### src/rtl/angle_unwrapper_if.sv
// Sample/result bundle for angle_unwrapper: reduced angle in, unwrapped angle and status out.
// master drives the samples, slave is the unwrapper.
interface angle_unwrapper_if #(
   parameter int DATA_WIDTH = 32,
   parameter int TURN_WIDTH = 16
);
   logic                  en_unwrap;
   logic                  clear;
   logic [DATA_WIDTH-1:0] data_in;
   logic [DATA_WIDTH-1:0] data_out;
   logic                  valid_out;
   logic [TURN_WIDTH-1:0] turns;
   logic                  range_err;
   logic                  overflow;

   modport master (
      output en_unwrap, clear, data_in,
      input  data_out, valid_out, turns, range_err, overflow
   );

   modport slave (
      input  en_unwrap, clear, data_in,
      output data_out, valid_out, turns, range_err, overflow
   );
endinterface

### src/rtl/angle_unwrapper.sv
// Unwraps a modulo-360 angle stream into turns*360 + angle; two-stage pipeline, one sample
// per cycle, no backpressure. The interface instance must use the same widths as this module.
`ifndef DATA_WIDTH
`define DATA_WIDTH 32
`endif

module angle_unwrapper #(
   parameter int DATA_WIDTH = `DATA_WIDTH,
   parameter int TURN_WIDTH = 16
) (
   input  logic             clk,
   input  logic             reset_n,
   angle_unwrapper_if.slave u
);
   typedef enum logic {FIRST, TRACK} state_t;

   localparam logic [DATA_WIDTH-1:0] DEG_360  = DATA_WIDTH'(360);
   localparam logic [TURN_WIDTH-1:0] TURN_MAX = {1'b0, {(TURN_WIDTH-1){1'b1}}};
   localparam logic [TURN_WIDTH-1:0] TURN_MIN = {1'b1, {(TURN_WIDTH-1){1'b0}}};
   localparam logic [TURN_WIDTH-1:0] TURN_ONE = TURN_WIDTH'(1);

   state_t                state;
   logic [8:0]            prev;
   logic [8:0]            angle_s1;
   logic [TURN_WIDTH-1:0] turns_s1;
   logic                  valid_s1;
   logic [DATA_WIDTH-1:0] data_out_r;
   logic                  valid_out_r;
   logic                  range_err_r;
   logic                  overflow_r;

   logic                  in_range;
   logic signed [9:0]     delta;
   logic                  wrap_fwd;
   logic                  wrap_bwd;
   logic [DATA_WIDTH-1:0] turns_ext;
   logic [DATA_WIDTH-1:0] unwrapped;

   assign in_range  = u.data_in < DEG_360;
   assign delta     = $signed({1'b0, u.data_in[8:0]}) - $signed({1'b0, prev});
   assign wrap_fwd  = delta < -10'sd180;
   assign wrap_bwd  = delta > 10'sd180;
   // Modular product: low DATA_WIDTH bits are the same for signed or unsigned once sign-extended.
   assign turns_ext = {{(DATA_WIDTH-TURN_WIDTH){turns_s1[TURN_WIDTH-1]}}, turns_s1};
   assign unwrapped = turns_ext * DEG_360 + {{(DATA_WIDTH-9){1'b0}}, angle_s1};

   always_ff @(posedge clk) begin
      if (!reset_n) begin
         state       <= FIRST;
         prev        <= '0;
         angle_s1    <= '0;
         turns_s1    <= '0;
         valid_s1    <= 1'b0;
         data_out_r  <= '0;
         valid_out_r <= 1'b0;
         range_err_r <= 1'b0;
         overflow_r  <= 1'b0;
      end else begin
         valid_out_r <= valid_s1;
         if (valid_s1)
            data_out_r <= unwrapped;
         valid_s1    <= 1'b0;
         range_err_r <= u.en_unwrap && !in_range;

         if (u.clear) begin
            turns_s1   <= '0;
            overflow_r <= 1'b0;
            state      <= FIRST;
         end

         // A sample arriving with clear is taken as the first one after restart.
         if (u.en_unwrap && in_range) begin
            prev     <= u.data_in[8:0];
            angle_s1 <= u.data_in[8:0];
            valid_s1 <= 1'b1;
            state    <= TRACK;
            if (!u.clear && state == TRACK) begin
               if (wrap_fwd) begin
                  if (turns_s1 == TURN_MAX) overflow_r <= 1'b1;
                  else                      turns_s1   <= turns_s1 + TURN_ONE;
               end else if (wrap_bwd) begin
                  if (turns_s1 == TURN_MIN) overflow_r <= 1'b1;
                  else                      turns_s1   <= turns_s1 - TURN_ONE;
               end
            end
         end
      end
   end

   assign u.data_out  = data_out_r;
   assign u.valid_out = valid_out_r;
   assign u.turns     = turns_s1;
   assign u.range_err = range_err_r;
   assign u.overflow  = overflow_r;
endmodule

### src/flat_wrapper.sv
// flat-port wrapper written by rule: the top's interface ports become plain ports
module angle_unwrapper_flat 
#(
   parameter int DATA_WIDTH = `DATA_WIDTH,
   parameter int TURN_WIDTH = 16
)
  (clk, reset_n, u_en_unwrap, u_clear, u_data_in, u_data_out, u_valid_out, u_turns, u_range_err, u_overflow);
  angle_unwrapper_if #(.DATA_WIDTH(DATA_WIDTH), .TURN_WIDTH(TURN_WIDTH)) u_i ();
  input  logic clk;
  input  logic reset_n;
  input wire logic [$bits(u_i.en_unwrap)-1:0] u_en_unwrap;
  input wire logic [$bits(u_i.clear)-1:0] u_clear;
  input wire logic [$bits(u_i.data_in)-1:0] u_data_in;
  output wire logic [$bits(u_i.data_out)-1:0] u_data_out;
  output wire logic [$bits(u_i.valid_out)-1:0] u_valid_out;
  output wire logic [$bits(u_i.turns)-1:0] u_turns;
  output wire logic [$bits(u_i.range_err)-1:0] u_range_err;
  output wire logic [$bits(u_i.overflow)-1:0] u_overflow;
  assign u_i.en_unwrap = u_en_unwrap;
  assign u_i.clear = u_clear;
  assign u_i.data_in = u_data_in;
  assign u_data_out = u_i.data_out;
  assign u_valid_out = u_i.valid_out;
  assign u_turns = u_i.turns;
  assign u_range_err = u_i.range_err;
  assign u_overflow = u_i.overflow;
  angle_unwrapper #(.DATA_WIDTH(DATA_WIDTH), .TURN_WIDTH(TURN_WIDTH)) u_core (.clk(clk), .reset_n(reset_n), .u(u_i));
endmodule
### config.mk
export PLATFORM = ihp-sg13g2
export DESIGN_NAME = angle_unwrapper_flat
export DESIGN_NICKNAME = d
export VERILOG_FILES = /design/src/rtl/angle_unwrapper_if.sv /design/src/rtl/angle_unwrapper.sv /design/src/flat_wrapper.sv
export SDC_FILE = /design/constraint.sdc
export NUM_CORES = 1
export LEC_CHECK = 0
export ABC_AREA = 1
export BUFFER_PORTS_ARGS = -buffer_cell sg13g2_buf_1
export CAP_MARGIN = 15
export CORE_UTILIZATION = 40
export CTS_BUF_LIST = sg13g2_buf_8
export DETAILED_ROUTE_END_ITERATION = 16
export PLACE_DENSITY = 0.59
export SKIP_LAST_GASP = 1
export SLEW_MARGIN = 20
export SYNTH_ARGS = -nofsm -noshare
export SYNTH_HDL_FRONTEND = slang
export SYNTH_SLANG_ARGS = --single-unit
### constraint.sdc
create_clock -name clk -period 3.2 [get_ports clk]
set_clock_uncertainty 0.05 [all_clocks]
set_input_delay 0.96 -clock clk [delete_from_list [all_inputs] [get_ports clk]]
set_output_delay 0.96 -clock clk [all_outputs]
set_load 0.005 [all_outputs]
==> load_flow_metrics.sql, run 1 <==
INSERT INTO impl_metrics (metric_group, metric, value, unit) VALUES
('outcome', 'status', 'completed', ''),
('flow_run', 'max_cap_viol', '0', ''),
('critical_path', 'worstPathMaxFanout', '8', ''),
('synthesis', 'yosys-top-cells-area', 'sg13g2_dfrbpq_1 27%, sg13g2_xnor2_1 12%, sg13g2_a21oi_1 7.4%', ''),
('synthesis', 'synth_comb_area_leader', 'simple AND/OR/NAND/NOR gates', ''),
('timing', 'final-max-slew-violation-count', '0', ''),
('final_layout', 'antenna_diodes', '0', ''),
('route', 'route.vias.total', '5316', ''),
('critical_path', 'cp_data_arrival_time', '2980', 'ps'),
('grt', 'grt_first_pass_wirelength', '32.18', 'mm'),
('final_layout', 'syn2layout_area_growth', '11.43', '%'),
('route', 'via_per_inst', '5.386', ''),
('timing', 'max_freq', '336.7', 'MHz'),
('synthesis', 'synth_cell_type_count', '34', ''),
('clock_network', 'maximum_number_of_buffers_from_clock_root_to_sink', '2', ''),
('synthesis', 'post_synth_xor_area_fraction', '18.03', '%'),
('place', 'dp_hpwl', '16.61', 'mm'),
('timing', 'timing.final.crit_period', '2970', 'ps'),
('route', 'ant_nets', '0', ''),
('place', 'dp_slack', '-17.07', 'ps'),
('final_layout', 'layout-drive-gt1-share', '7.092', '%'),
('grt', 'vias_in_the_first_global_route', '5392', ''),
('floorplan', 'placementRows', '41', ''),
('final_layout', 'finish.net_count', '1024', ''),
('critical_path', 'crit_slowest_cell', 'sg13g2_xnor2_1', ''),
('synthesis', 'yosysTopAreaCellShare', '26.77', '%'),
('floorplan', 'core', '24470', 'sq um'),
('timing', 'worst_slew_margin_rel', '80.66', '%'),
('clock_network', 'cts.sinks', '55', ''),
('synthesis', 'syn_inst', '830', ''),
('grt', 'grt_use_total', '7.282', '%'),
('timing', 'finalHoldViolations', '0', ''),
('clock_network', 'tritoncts', 'done', ''),
('floorplan', 'initial_core_util', '41.12', '%'),
('floorplan', 'design.die.area', '37490', 'sq um'),
('clock_network', 'cts.hold.buffers_added', '0', ''),
('critical_path', 'r2r_slack', '330', 'ps'),
('synthesis', 'muxShareOfSynthArea', '0', '%'),
('synthesis', 'yosys_warnings', '1', ''),
('critical_path', 'cp_launch_type', 'input pin', ''),
('floorplan', 'die-height', '193.6', 'um'),
('place', 'io_buffer_count', '86', ''),
('critical_path', 'critPathTopFamily', 'simple AND/OR/NAND/NOR gates', ''),
('critical_path', 'worstPathBufferInverterCount', '5', ''),
('critical_path', 'cp-end-kind', 'register', ''),
('hold_path', 'holdCritPathClass', 'register to register', ''),
('grt', 'grt_antenna_before_repair', '0', ''),
('synthesis', 'synth.cell_area', '10060', 'sq um'),
('timing', 'timing.setup.tns', '0', 'ps'),
('synthesis', 'synth_simple_gate_area_share', '28.32', '%'),
('route', 'drcViolationCount', '0', ''),
('critical_path', 'cp.required', '3210', 'ps'),
('synthesis', 'ff_latch_count_synth', '55', ''),
('synthesis', 'synthFlopType', 'sg13g2_dfrbpq_1', ''),
('grt', 'overflow', '0', ''),
('floorplan', 'floorplan.tapcells', '0', ''),
('clock_network', 'clock_tree.htree_level_count', '3', ''),
('route', 'detail_route.first_pass.iterations', '4', ''),
('power_and_ir_drop', 'p_leak', '0.8501', 'uW'),
('clock_network', 'clkTransAtPathRegs', '30', 'ps'),
('critical_path', 'setup.worst_path.class', 'input pin to register', ''),
('final_layout', 'final.fill_count', '1608', ''),
('synthesis', 'synth-compound-area-share', '16.33', '%'),
('timing', 'timing.final.setup_violations', '0', ''),
('synthesis', 'synth_top_cell_by_area', 'sg13g2_dfrbpq_1', ''),
('route', 'postRouteWirelength', '20.04', 'mm'),
('synthesis', 'syn_area_per_cell', '12.13', 'sq um'),
('place', 'routabilityCongestion', '0.4850', ''),
('route', 'avgRoutedWirePerCell', '20.31', 'um'),
('power_and_ir_drop', 'power_density', '128.4', 'nW/um^2'),
('clock_network', 'worstSkewPairLatency', '190', 'ps');
-- path summary, 6_finish.rpt --
path | cells past startpoint | start | to
setup / recovery | 26 | u_data_in[1] | u_core.u.turns[4]$_SDFF_PN0_
hold / removal | 2 | u_core.u.data_out[30]$_SDFFE_PN0P_ | u_core.u.data_out[30]$_SDFFE_PN0P_
setup reg to reg | 22 | u_core.u.turns[6]$_SDFF_PN0_ | u_core.u.data_out[23]$_SDFFE_PN0P_
hold reg to reg | 2 | u_core.u.data_out[30]$_SDFFE_PN0P_ | u_core.u.data_out[30]$_SDFFE_PN0P_
-- cell type report --
type / count / area (sq um) / area share (%)
multi-input cells: 636 / 6323 / 56.38
flip-flops and latches: 55 / 2703 / 24.11
repair buffers: 147 / 1109 / 9.885
inverters: 84 / 462.7 / 4.126
tie cells: 55 / 399.2 / 3.559
clock buffers: 9 / 212.3 / 1.893
clock inverters: 1 / 5.443 / 0.04854
-- worst reg2reg max path: cells and delay by family (launching register included) --
kind | cells | stage delay (ps)
AOI/OAI and AO/OA | 1 | 70
xor gates and xnor gates | 7 | 1210
DFF | 1 | 260
and+or+nand+nor | 14 | 1150
-- layer usage --
metal   track usage (%)  up-vias  wire (um)  share of wire (%)
Metal3            12.15       70       9162                 46
Metal4                0        0        475                2.4
Metal5                0        -          0                  0
Metal2            17.48     2281      10410                 52
Metal1                -     2965          -                  -
-- kinds of logic (layout without fill, tap and decap cells) --
family / count (synthesis) / count (layout)
XOR/XNOR: 125 / 125
other: 1 / 55
flip-flops: 55 / 55
buffers and inverters: 138 / 241
AND/OR/NAND/NOR: 335 / 335
AO/OA/AOI/OAI: 176 / 176
-- through the flow --
step | area, sq um | util [%] | power, uW | std cells | hold WS [ps]
after floorplan | 10460 | - | 1013 | 884 | 233.5
after global placement | 10930 | 44.67 | 1052 | 974 | 245.4
after detailed placement | 10930 | 44.67 | 1052 | 974 | 249.0
after CTS | 11150 | 45.56 | 1456 | 984 | 260.2
after global routing | 11210 | 45.82 | 1498 | 987 | 278.6
final | 11210 | 45.82 | 1440 | 987 | 257.5
-- cell usage in the layout, fill, tap and decap left out, types with 31 or more instances in the layout --
master / synthesis / routed
sg13g2_nand2_1: 100 / 99
sg13g2_nor2_1: 68 / 67
sg13g2_tiehi: 1 / 55
sg13g2_dfrbpq_1: 55 / 50
sg13g2_nand3_1: 60 / 60
sg13g2_buf_1: 41 / 138
sg13g2_xor2_1: 39 / 39
sg13g2_a21oi_1: 82 / 82
sg13g2_xnor2_1: 86 / 86
sg13g2_inv_1: 83 / 82
sg13g2_o21ai_1: 81 / 81
sg13g2_nand2_2: 30 / 31
-- power by group --
part | internal [uW] | switching, uW
registers | 930 | 0.0624
clock network | 208 | 184
logic | 43.1 | 74.0
total | 1180 | 258
-- sequential cells by signal, indices dropped and copies added (netlist names) --
register	flops
u_core.u.range_err	1
u_core.u.turns	16
u_core.u.valid_out	1
u_core.u.data_out	25
u_core.u.overflow	1
u_core.valid_s1	1
u_core.state	1
u_core.prev	9
-- what timing repair did --
| item | CTS | global route |
|---|---|---|
| resized for setup | 0 | 15 |
| setup buffers | 0 | 3 |
| setup endpoints to repair | 0 | 19 |
(Power assumes the default switching activity.)
==> run 2, diff against run 1 <==
--- a/config.mk
+++ b/config.mk
@@ -10,7 +10,9 @@
 export CAP_MARGIN = 15
 export CORE_UTILIZATION = 40
 export CTS_BUF_LIST = sg13g2_buf_8
+export CTS_CLUSTER_DIAMETER = 150
 export DETAILED_ROUTE_END_ITERATION = 16
+export GPL_TIMING_DRIVEN = 0
 export PLACE_DENSITY = 0.59
 export SKIP_LAST_GASP = 1
 export SLEW_MARGIN = 20
==> run 2 against run 1 <==
Register-to-register slack lost 60 ps. Clock power shrank 1%. Power grew 1.5%. Fmax shrank 4.1%. Clock-buffer cell count is the same. Setup slack lost 130 ps. Cell count grew 4.7%. Routed wire length grew 11%. Critical path depth grew 1. Via count grew 5.8%. Highest routed layer is now Metal5.
==> load_flow_metrics.sql, run 2 (synthesis gave the netlist of run 1 again) <==
INSERT INTO impl_metrics (metric_group, metric, value, unit) VALUES
('power_and_ir_drop', 'power_density', '122.6', 'nW/um^2'),
('final_layout', 'layout.cell_area.non_filler', '11920', 'sq um'),
('clock_network', 'tritoncts', 'done', ''),
('flow_run', 'max_cap_viol', '0', ''),
('timing', 'pins_over_their_fanout_limit', '0', ''),
('floorplan', 'design.die.area', '37490', 'sq um'),
('critical_path', 'r2r.worst_path.cells', '33', ''),
('grt', 'routing_usage_on_metal3', '13.26', '%'),
('timing', 'worst_slew_pin_slew', '376.7', 'ps'),
('final_layout', 'layout-drive-gt1-share', '9.584', '%'),
('timing', 'worst_hold_slack', '259.0', 'ps'),
('route', 'drcViolationCount', '0', ''),
('route', 'dr.first_iter.drc_count', '288', ''),
('timing', 'worst_slew_margin_rel', '84.98', '%'),
('critical_path', 'worstPathMaxFanout', '4', ''),
('clock_network', 'cts.sinks', '55', ''),
('final_layout', 'antenna_diodes', '0', ''),
('grt', 'vias_in_the_first_global_route', '5566', ''),
('route', 'postRouteWirelength', '22.22', 'mm'),
('place', 'io_buffer_count', '85', ''),
('grt', 'grt_first_pass_wirelength', '34.49', 'mm'),
('clock_network', 'cts.hold.buffers_added', '0', ''),
('critical_path', 'crit_slowest_cell', 'sg13g2_nand2_2', ''),
('clock_network', 'cts.root.buffer_cell', 'sg13g2_buf_8', ''),
('clock_network', 'worstSkewPairLatency', '190', 'ps'),
('place', 'dp_slack', '-511.0', 'ps'),
('clock_network', 'maximum_number_of_buffers_from_clock_root_to_sink', '2', ''),
('critical_path', 'r2r_slack', '270', 'ps'),
('grt', 'groute.layer.metal4.usage', '0.07114', '%'),
('final_layout', 'mostFrequentLayoutCells', '164 x sg13g2_buf_1, 97 x sg13g2_nand2_1, 86 x sg13g2_xnor2_1, 82 x sg13g2_inv_1, 81 x sg13g2_o21ai_1', ''),
('floorplan', 'ioPinCount', '87', ''),
('floorplan', 'core', '24470', 'sq um'),
('critical_path', 'cp_launch_type', 'input pin', ''),
('grt', 'overflow', '0', ''),
('hold_path', 'holdCritPathClass', 'register to register', ''),
('final_layout', 'final.fill_count', '1542', ''),
('floorplan', 'chipWidth', '193.6', 'um'),
('grt', 'globalRoutemetal2Util', '18.83', '%'),
('critical_path', 'regToRegStartpoint', 'u_core.u.turns[0]$_SDFF_PN0_', ''),
('route', 'via_per_inst', '5.445', ''),
('floorplan', 'die-height', '193.6', 'um'),
('route', 'route.vias.total', '5625', ''),
('critical_path', 'crit_start', 'u_data_in[1]', ''),
('floorplan', 'initial_core_util', '41.12', '%'),
('place', 'routabilityCongestion', '0.4825', ''),
('timing', 'timing.final.setup_violations', '0', ''),
('critical_path', 'setup.worst_path.class', 'input pin to register', ''),
('place', 'detailed_place.area', '11330', 'sq um'),
('grt', 'grt_antenna_before_repair', '0', ''),
('timing', 'rsz_0062_raised_after_global_routing', 'yes', ''),
('critical_path', 'cp_slowest_stage_delay', '120', 'ps'),
('floorplan', 'placementRows', '41', ''),
('critical_path', 'cp_data_arrival_time', '3100', 'ps'),
('place', 'dp_hpwl', '18.29', 'mm'),
('grt', 'grt_start_max_net_pins', '9', ''),
('power_and_ir_drop', 'worst_ir_drop_vdd', '3362', 'uV'),
('timing', 'final_min_period_over_clock_period', '96.73', '%'),
('clock_network', 'clkTransAtPathRegs', '40', 'ps'),
('floorplan', 'floorplan.tapcells', '0', ''),
('timing', 'finalHoldViolations', '0', ''),
('timing', 'timing.final.crit_period', '3095', 'ps'),
('timing', 'final-max-slew-violation-count', '0', ''),
('route', 'avgRoutedWirePerCell', '21.51', 'um'),
('critical_path', 'cp_common_cell', 'sg13g2_o21ai_1', ''),
('grt', 'grt_use_total', '7.907', '%'),
('final_layout', 'syn2layout_area_growth', '18.46', '%'),
('grt', 'grt_busiest_layer', 'Metal2', ''),
('final_layout', 'most_common_library_cell_in_the_layout_ignoring_fill_and_taps', 'sg13g2_buf_1', ''),
('critical_path', 'cp.required', '3200', 'ps'),
('clock_network', 'clock_tree.htree_level_count', '3', ''),
('power_and_ir_drop', 'p_leak', '0.8271', 'uW'),
('critical_path', 'cp-end-kind', 'register', ''),
('critical_path', 'capturing_point_of_the_worst_reg2reg_path', 'u_core.u.data_out[23]$_SDFFE_PN0P_', ''),
('final_layout', 'finish.net_count', '1070', ''),
('timing', 'max_freq', '323.1', 'MHz'),
('final_layout', 'max_reg_flops', '25', ''),
('clock_network', 'cts_made_buffers', '9', ''),
('critical_path', 'critical_path.endpoint', 'u_core.u.turns[0]$_SDFF_PN0_', ''),
('route', 'detail_route.first_pass.iterations', '4', ''),
('route', 'ant_nets', '0', ''),
('outcome', 'status', 'completed', ''),
('timing', 'final.setup.worst_slack', '104.6', 'ps');
[run 2: cell count changes in the layout (fill, tap and decap cells not counted), moves of 4 or more]
cell / change
sg13g2_nor2_2: +7
sg13g2_buf_2: +4
sg13g2_buf_1: +26
sg13g2_buf_8: +11
sg13g2_nor2_1: -7
[run 2: report_power, final]
group | total, uW | internal (uW) | switching (uW)
logic | 143 | 59.6 | 83.4
clock network | 389 | 208 | 180
registers | 930 | 930 | 0.0714
total | 1460 | 1200 | 263
[run 2: area by class of cell]
class                           count  area, sq um  share of cell area [%]
Inverter                           84        473.6                   3.972
Timing Repair Buffer              141         1161                   9.740
Clock inverter                      1        5.443                 0.04566
Clock buffer                        9        212.3                   1.781
Multi-Input combinational cell    636         6376                   53.48
Sequential cell                    55         2698                   22.63
Buffer                             52        596.9                   5.007
Tie cell                           55        399.2                   3.348
[run 2: worst min path at each step]
stage / from / to / slack [ps] / cells after the start
2_1_floorplan: u_core.state$_SDFFE_PN0P_ / u_core.state$_SDFFE_PN0P_ / 230 / 2
3_3_place_gp: u_core.state$_SDFFE_PN0P_ / u_core.state$_SDFFE_PN0P_ / 250 / 2
3_5_place_dp: u_core.state$_SDFFE_PN0P_ / u_core.state$_SDFFE_PN0P_ / 250 / 2
4_1_cts: u_core.u.data_out[23]$_SDFFE_PN0P_ / u_core.u.data_out[23]$_SDFFE_PN0P_ / 260 / 2
5_1_grt: u_core.u.data_out[23]$_SDFFE_PN0P_ / u_core.u.data_out[23]$_SDFFE_PN0P_ / 270 / 2
6_report: u_core.u.data_out[23]$_SDFFE_PN0P_ / u_core.u.data_out[23]$_SDFFE_PN0P_ / 260 / 2
[run 2: layer usage]
layer | wire (um) | part of all wire [%]
Metal4 | 567 | 2.6
Metal3 | 10130 | 46
Metal2 | 11520 | 52
Metal5 | 3 | 0.014
[run 2: critical path: cells and delay by family]
| family | cells | cell delay (ps) |
|---|---|---|
| AO/OA/AOI/OAI | 10 | 790 |
| AND/OR/NAND/NOR | 13 | 1060 |
| buffers and inverters | 4 | 290 |
[run 2: through the flow]
step / instances / total power [uW] / utilization [%] / TNS, ps
after global routing: 1033 / 1507 / 48.71 / -166.5
after CTS: 1015 / 1453 / 47.36 / 0
after floorplan: 884 / 1013 / - / 0
after global placement: 969 / 1046 / 45.24 / -4151
after detailed placement: 1004 / 1052 / 46.28 / -6646
final: 1033 / 1462 / 48.71 / 0
[run 2: timing repair]
| item | CTS | global route |
|---|---|---|
| setup buffers | 2 | 19 |
| setup endpoints to repair | 17 | 22 |
| gates resized for setup | 10 | 39 |
| pin swaps | 2 | 26 |
==> run 3, diff against run 2 <==
==> constraint.sdc (replaced) <==
create_clock -name clk -period 3.2 [get_ports clk]
set_clock_uncertainty 0.05 [all_clocks]
set_input_delay 0.48 -clock clk [delete_from_list [all_inputs] [get_ports clk]]
set_output_delay 0.48 -clock clk [all_outputs]
set_load 0.005 [all_outputs]
==> run 3 against run 2 <==
Via count decreased by 0.98%. Critical endpoint is now u_core.u.turns[6]$_SDFF_PN0_. Sequential cell count unchanged. Die area unchanged. Clock power about the same. Critical path depth increased by 1. Cell area decreased by 2.1%. Utilization decreased by 1.0 points. Clock-buffer cell count unchanged. Sequential power about the same. Worst hold slack about the same. Register-to-register slack improved by 20 ps. First-iteration DRC count decreased by 14%. Highest routed layer is now Metal4.
==> load_flow_metrics.sql, run 3 (synthesis gave the netlist of run 1 again) <==
INSERT INTO impl_metrics (metric_group, metric, value, unit) VALUES
('floorplan', 'ioPinCount', '87', ''),
('floorplan', 'chipWidth', '193.6', 'um'),
('place', 'placed_cells', '1004', ''),
('power_and_ir_drop', 'power_density', '122.8', 'nW/um^2'),
('final_layout', 'antenna_diodes', '0', ''),
('critical_path', 'setup.worst_path.class', 'input pin to register', ''),
('clock_network', 'clock_tree.htree_level_count', '3', ''),
('timing', 'finalHoldViolations', '0', ''),
('clock_network', 'maximum_number_of_buffers_from_clock_root_to_sink', '2', ''),
('clock_network', 'cts.sinks', '55', ''),
('clock_network', 'cts.root.buffer_cell', 'sg13g2_buf_8', ''),
('timing', 'worst_hold_slack', '259.0', 'ps'),
('clock_network', 'tritoncts', 'done', ''),
('final_layout', 'post_layout_nonfiller_instances', '1026', ''),
('place', 'dp_slack', '-31.05', 'ps'),
('final_layout', 'syn2layout_area_growth', '16.03', '%'),
('route', 'ant_nets', '0', ''),
('clock_network', 'worstSkewPairLatency', '190', 'ps'),
('timing', 'pins_over_their_fanout_limit', '0', ''),
('route', 'avgRoutedWirePerCell', '21.38', 'um'),
('power_and_ir_drop', 'worst_ir_drop_vdd', '2947', 'uV'),
('grt', 'vias_in_the_first_global_route', '5540', ''),
('clock_network', 'clkTransAtPathRegs', '30', 'ps'),
('grt', 'overflow', '0', ''),
('critical_path', 'cp_launch_type', 'input pin', ''),
('timing', 'final-max-slew-violation-count', '0', ''),
('timing', 'timing.final.crit_period', '2983', 'ps'),
('final_layout', 'most_common_library_cell_in_the_layout_ignoring_fill_and_taps', 'sg13g2_buf_1', ''),
('route', 'route.vias.total', '5570', ''),
('timing', 'max_freq', '335.3', 'MHz'),
('timing', 'timing.final.setup_violations', '0', ''),
('grt', 'grt_antenna_before_repair', '0', ''),
('route', 'dr.first_iter.drc_count', '249', ''),
('final_layout', 'finish.net_count', '1063', ''),
('grt', 'grt_use_total', '7.860', '%'),
('place', 'dp_hpwl', '18.29', 'mm'),
('floorplan', 'floorplan.tapcells', '0', ''),
('critical_path', 'cp_data_arrival_time', '2990', 'ps'),
('clock_network', 'cts_made_buffers', '9', ''),
('final_layout', 'max_reg_flops', '25', ''),
('final_layout', 'post-route-util', '47.71', '%'),
('floorplan', 'die-height', '193.6', 'um'),
('grt', 'grt_start_max_net_pins', '9', ''),
('route', 'via_per_inst', '5.429', ''),
('route', 'postRouteWirelength', '21.93', 'mm'),
('timing', 'rsz_0062_raised_after_global_routing', 'yes', ''),
('place', 'io_buffer_count', '85', ''),
('power_and_ir_drop', 'p_leak', '0.8374', 'uW'),
('critical_path', 'worstPathMaxFanout', '8', ''),
('route', 'drcViolationCount', '0', ''),
('place', 'routabilityCongestion', '0.4825', ''),
('critical_path', 'cp-end-kind', 'register', ''),
('flow_run', 'max_cap_viol', '0', ''),
('floorplan', 'core', '24470', 'sq um'),
('timing', 'worst_slew_pin_slew', '338.5', 'ps'),
('hold_path', 'holdCritPathClass', 'register to register', ''),
('timing', 'final.setup.worst_slack', '217.4', 'ps'),
('floorplan', 'placementRows', '41', ''),
('outcome', 'status', 'completed', ''),
('critical_path', 'cp.required', '3200', 'ps'),
('floorplan', 'design.die.area', '37490', 'sq um'),
('timing', 'worst_slew_margin_rel', '86.50', '%'),
('route', 'detail_route.first_pass.iterations', '4', ''),
('grt', 'grt_first_pass_wirelength', '34.33', 'mm'),
('power_and_ir_drop', 'overall_power_of_the_completed_layout', '1434', 'uW'),
('timing', 'final_min_period_over_clock_period', '93.21', '%'),
('final_layout', 'layout-drive-gt1-share', '7.505', '%'),
('final_layout', 'mostFrequentLayoutCells', '166 x sg13g2_buf_1, 98 x sg13g2_nand2_1, 86 x sg13g2_xnor2_1, 84 x sg13g2_inv_1, 82 x sg13g2_a21oi_1', ''),
('floorplan', 'initial_core_util', '41.12', '%');
## run 3: cell type report
cell class | instances | area (sq um)
buffer | 54 | 595.1
clock buffer | 9 | 212.3
clock inverter | 1 | 5.443
fill | 1552 | 12800
inverter | 84 | 459.0
multi-input combinational | 636 | 6334
sequential | 55 | 2696
tie | 55 | 399.2
timing repair buffer | 132 | 976.1
## run 3: power by group
part           internal (uW)  total, uW  switching, uW
Combinational           39.8        117           76.9
Sequential               930        930         0.0714
Clock                    208        387            178
## run 3: worst paths after layout
path / from / endpoint / slack [ps] / depth (start not counted)
max reg2reg: u_core.u.turns[2]$_SDFF_PN0_ / u_core.u.data_out[23]$_SDFFE_PN0P_ / 290 / 32
min reg2reg: u_core.u.data_out[23]$_SDFFE_PN0P_ / u_core.u.data_out[23]$_SDFFE_PN0P_ / 260 / 2
max: u_data_in[1] / u_core.u.turns[6]$_SDFF_PN0_ / 220 / 28
min: u_core.u.data_out[23]$_SDFFE_PN0P_ / u_core.u.data_out[23]$_SDFFE_PN0P_ / 260 / 2
## run 3: stage by stage
stage	TNS [ps]	area, sq um
after floorplan	0	10460
after global placement	0	11070
after detailed placement	-128.5	11330
after CTS	0	11550
after global routing	-23.64	11680
final	0	11680
## run 3: timing repair
item                                    CTS  global route
hold buffers                              0             0
pin swaps                                 1            11
setup buffers                             1            11
endpoints found under the setup margin    1            18
hold endpoints to repair                  0             0
resized for setup                         0            14
## run 3: metal layers
metal / track usage, % / vias to the layer above / wire length [um]
Metal1: - / 3044 / -
Metal2: 18.67 / 2410 / 11230
Metal3: 13.25 / 116 / 10110
Metal4: 0.02371 / 0 / 585
Metal5: 0 / - / 0
## run 3: worst max-delay path, stage by stage
cell	delay, ps
sg13g2_buf_1	60
sg13g2_inv_1	40
sg13g2_nor2_1	40
sg13g2_nor3_1	150
sg13g2_nor2_1	90
sg13g2_nor2b_1	60
sg13g2_a21o_1	100
sg13g2_nand2_1	60
sg13g2_o21ai_1	70
sg13g2_nand2_1	80
sg13g2_o21ai_1	70
sg13g2_nand2_1	80
sg13g2_o21ai_1	70
sg13g2_nand2_1	80
sg13g2_o21ai_1	70
sg13g2_nand2_1	70
sg13g2_o21ai_1	80
sg13g2_xnor2_1	140
sg13g2_nand2b_1	80
sg13g2_nand2_1	70
sg13g2_buf_1	90
sg13g2_buf_1	200
sg13g2_inv_1	100
sg13g2_buf_1	110
sg13g2_buf_2	140
sg13g2_o21ai_1	120
sg13g2_nand3_1	90
sg13g2_a21oi_1	80
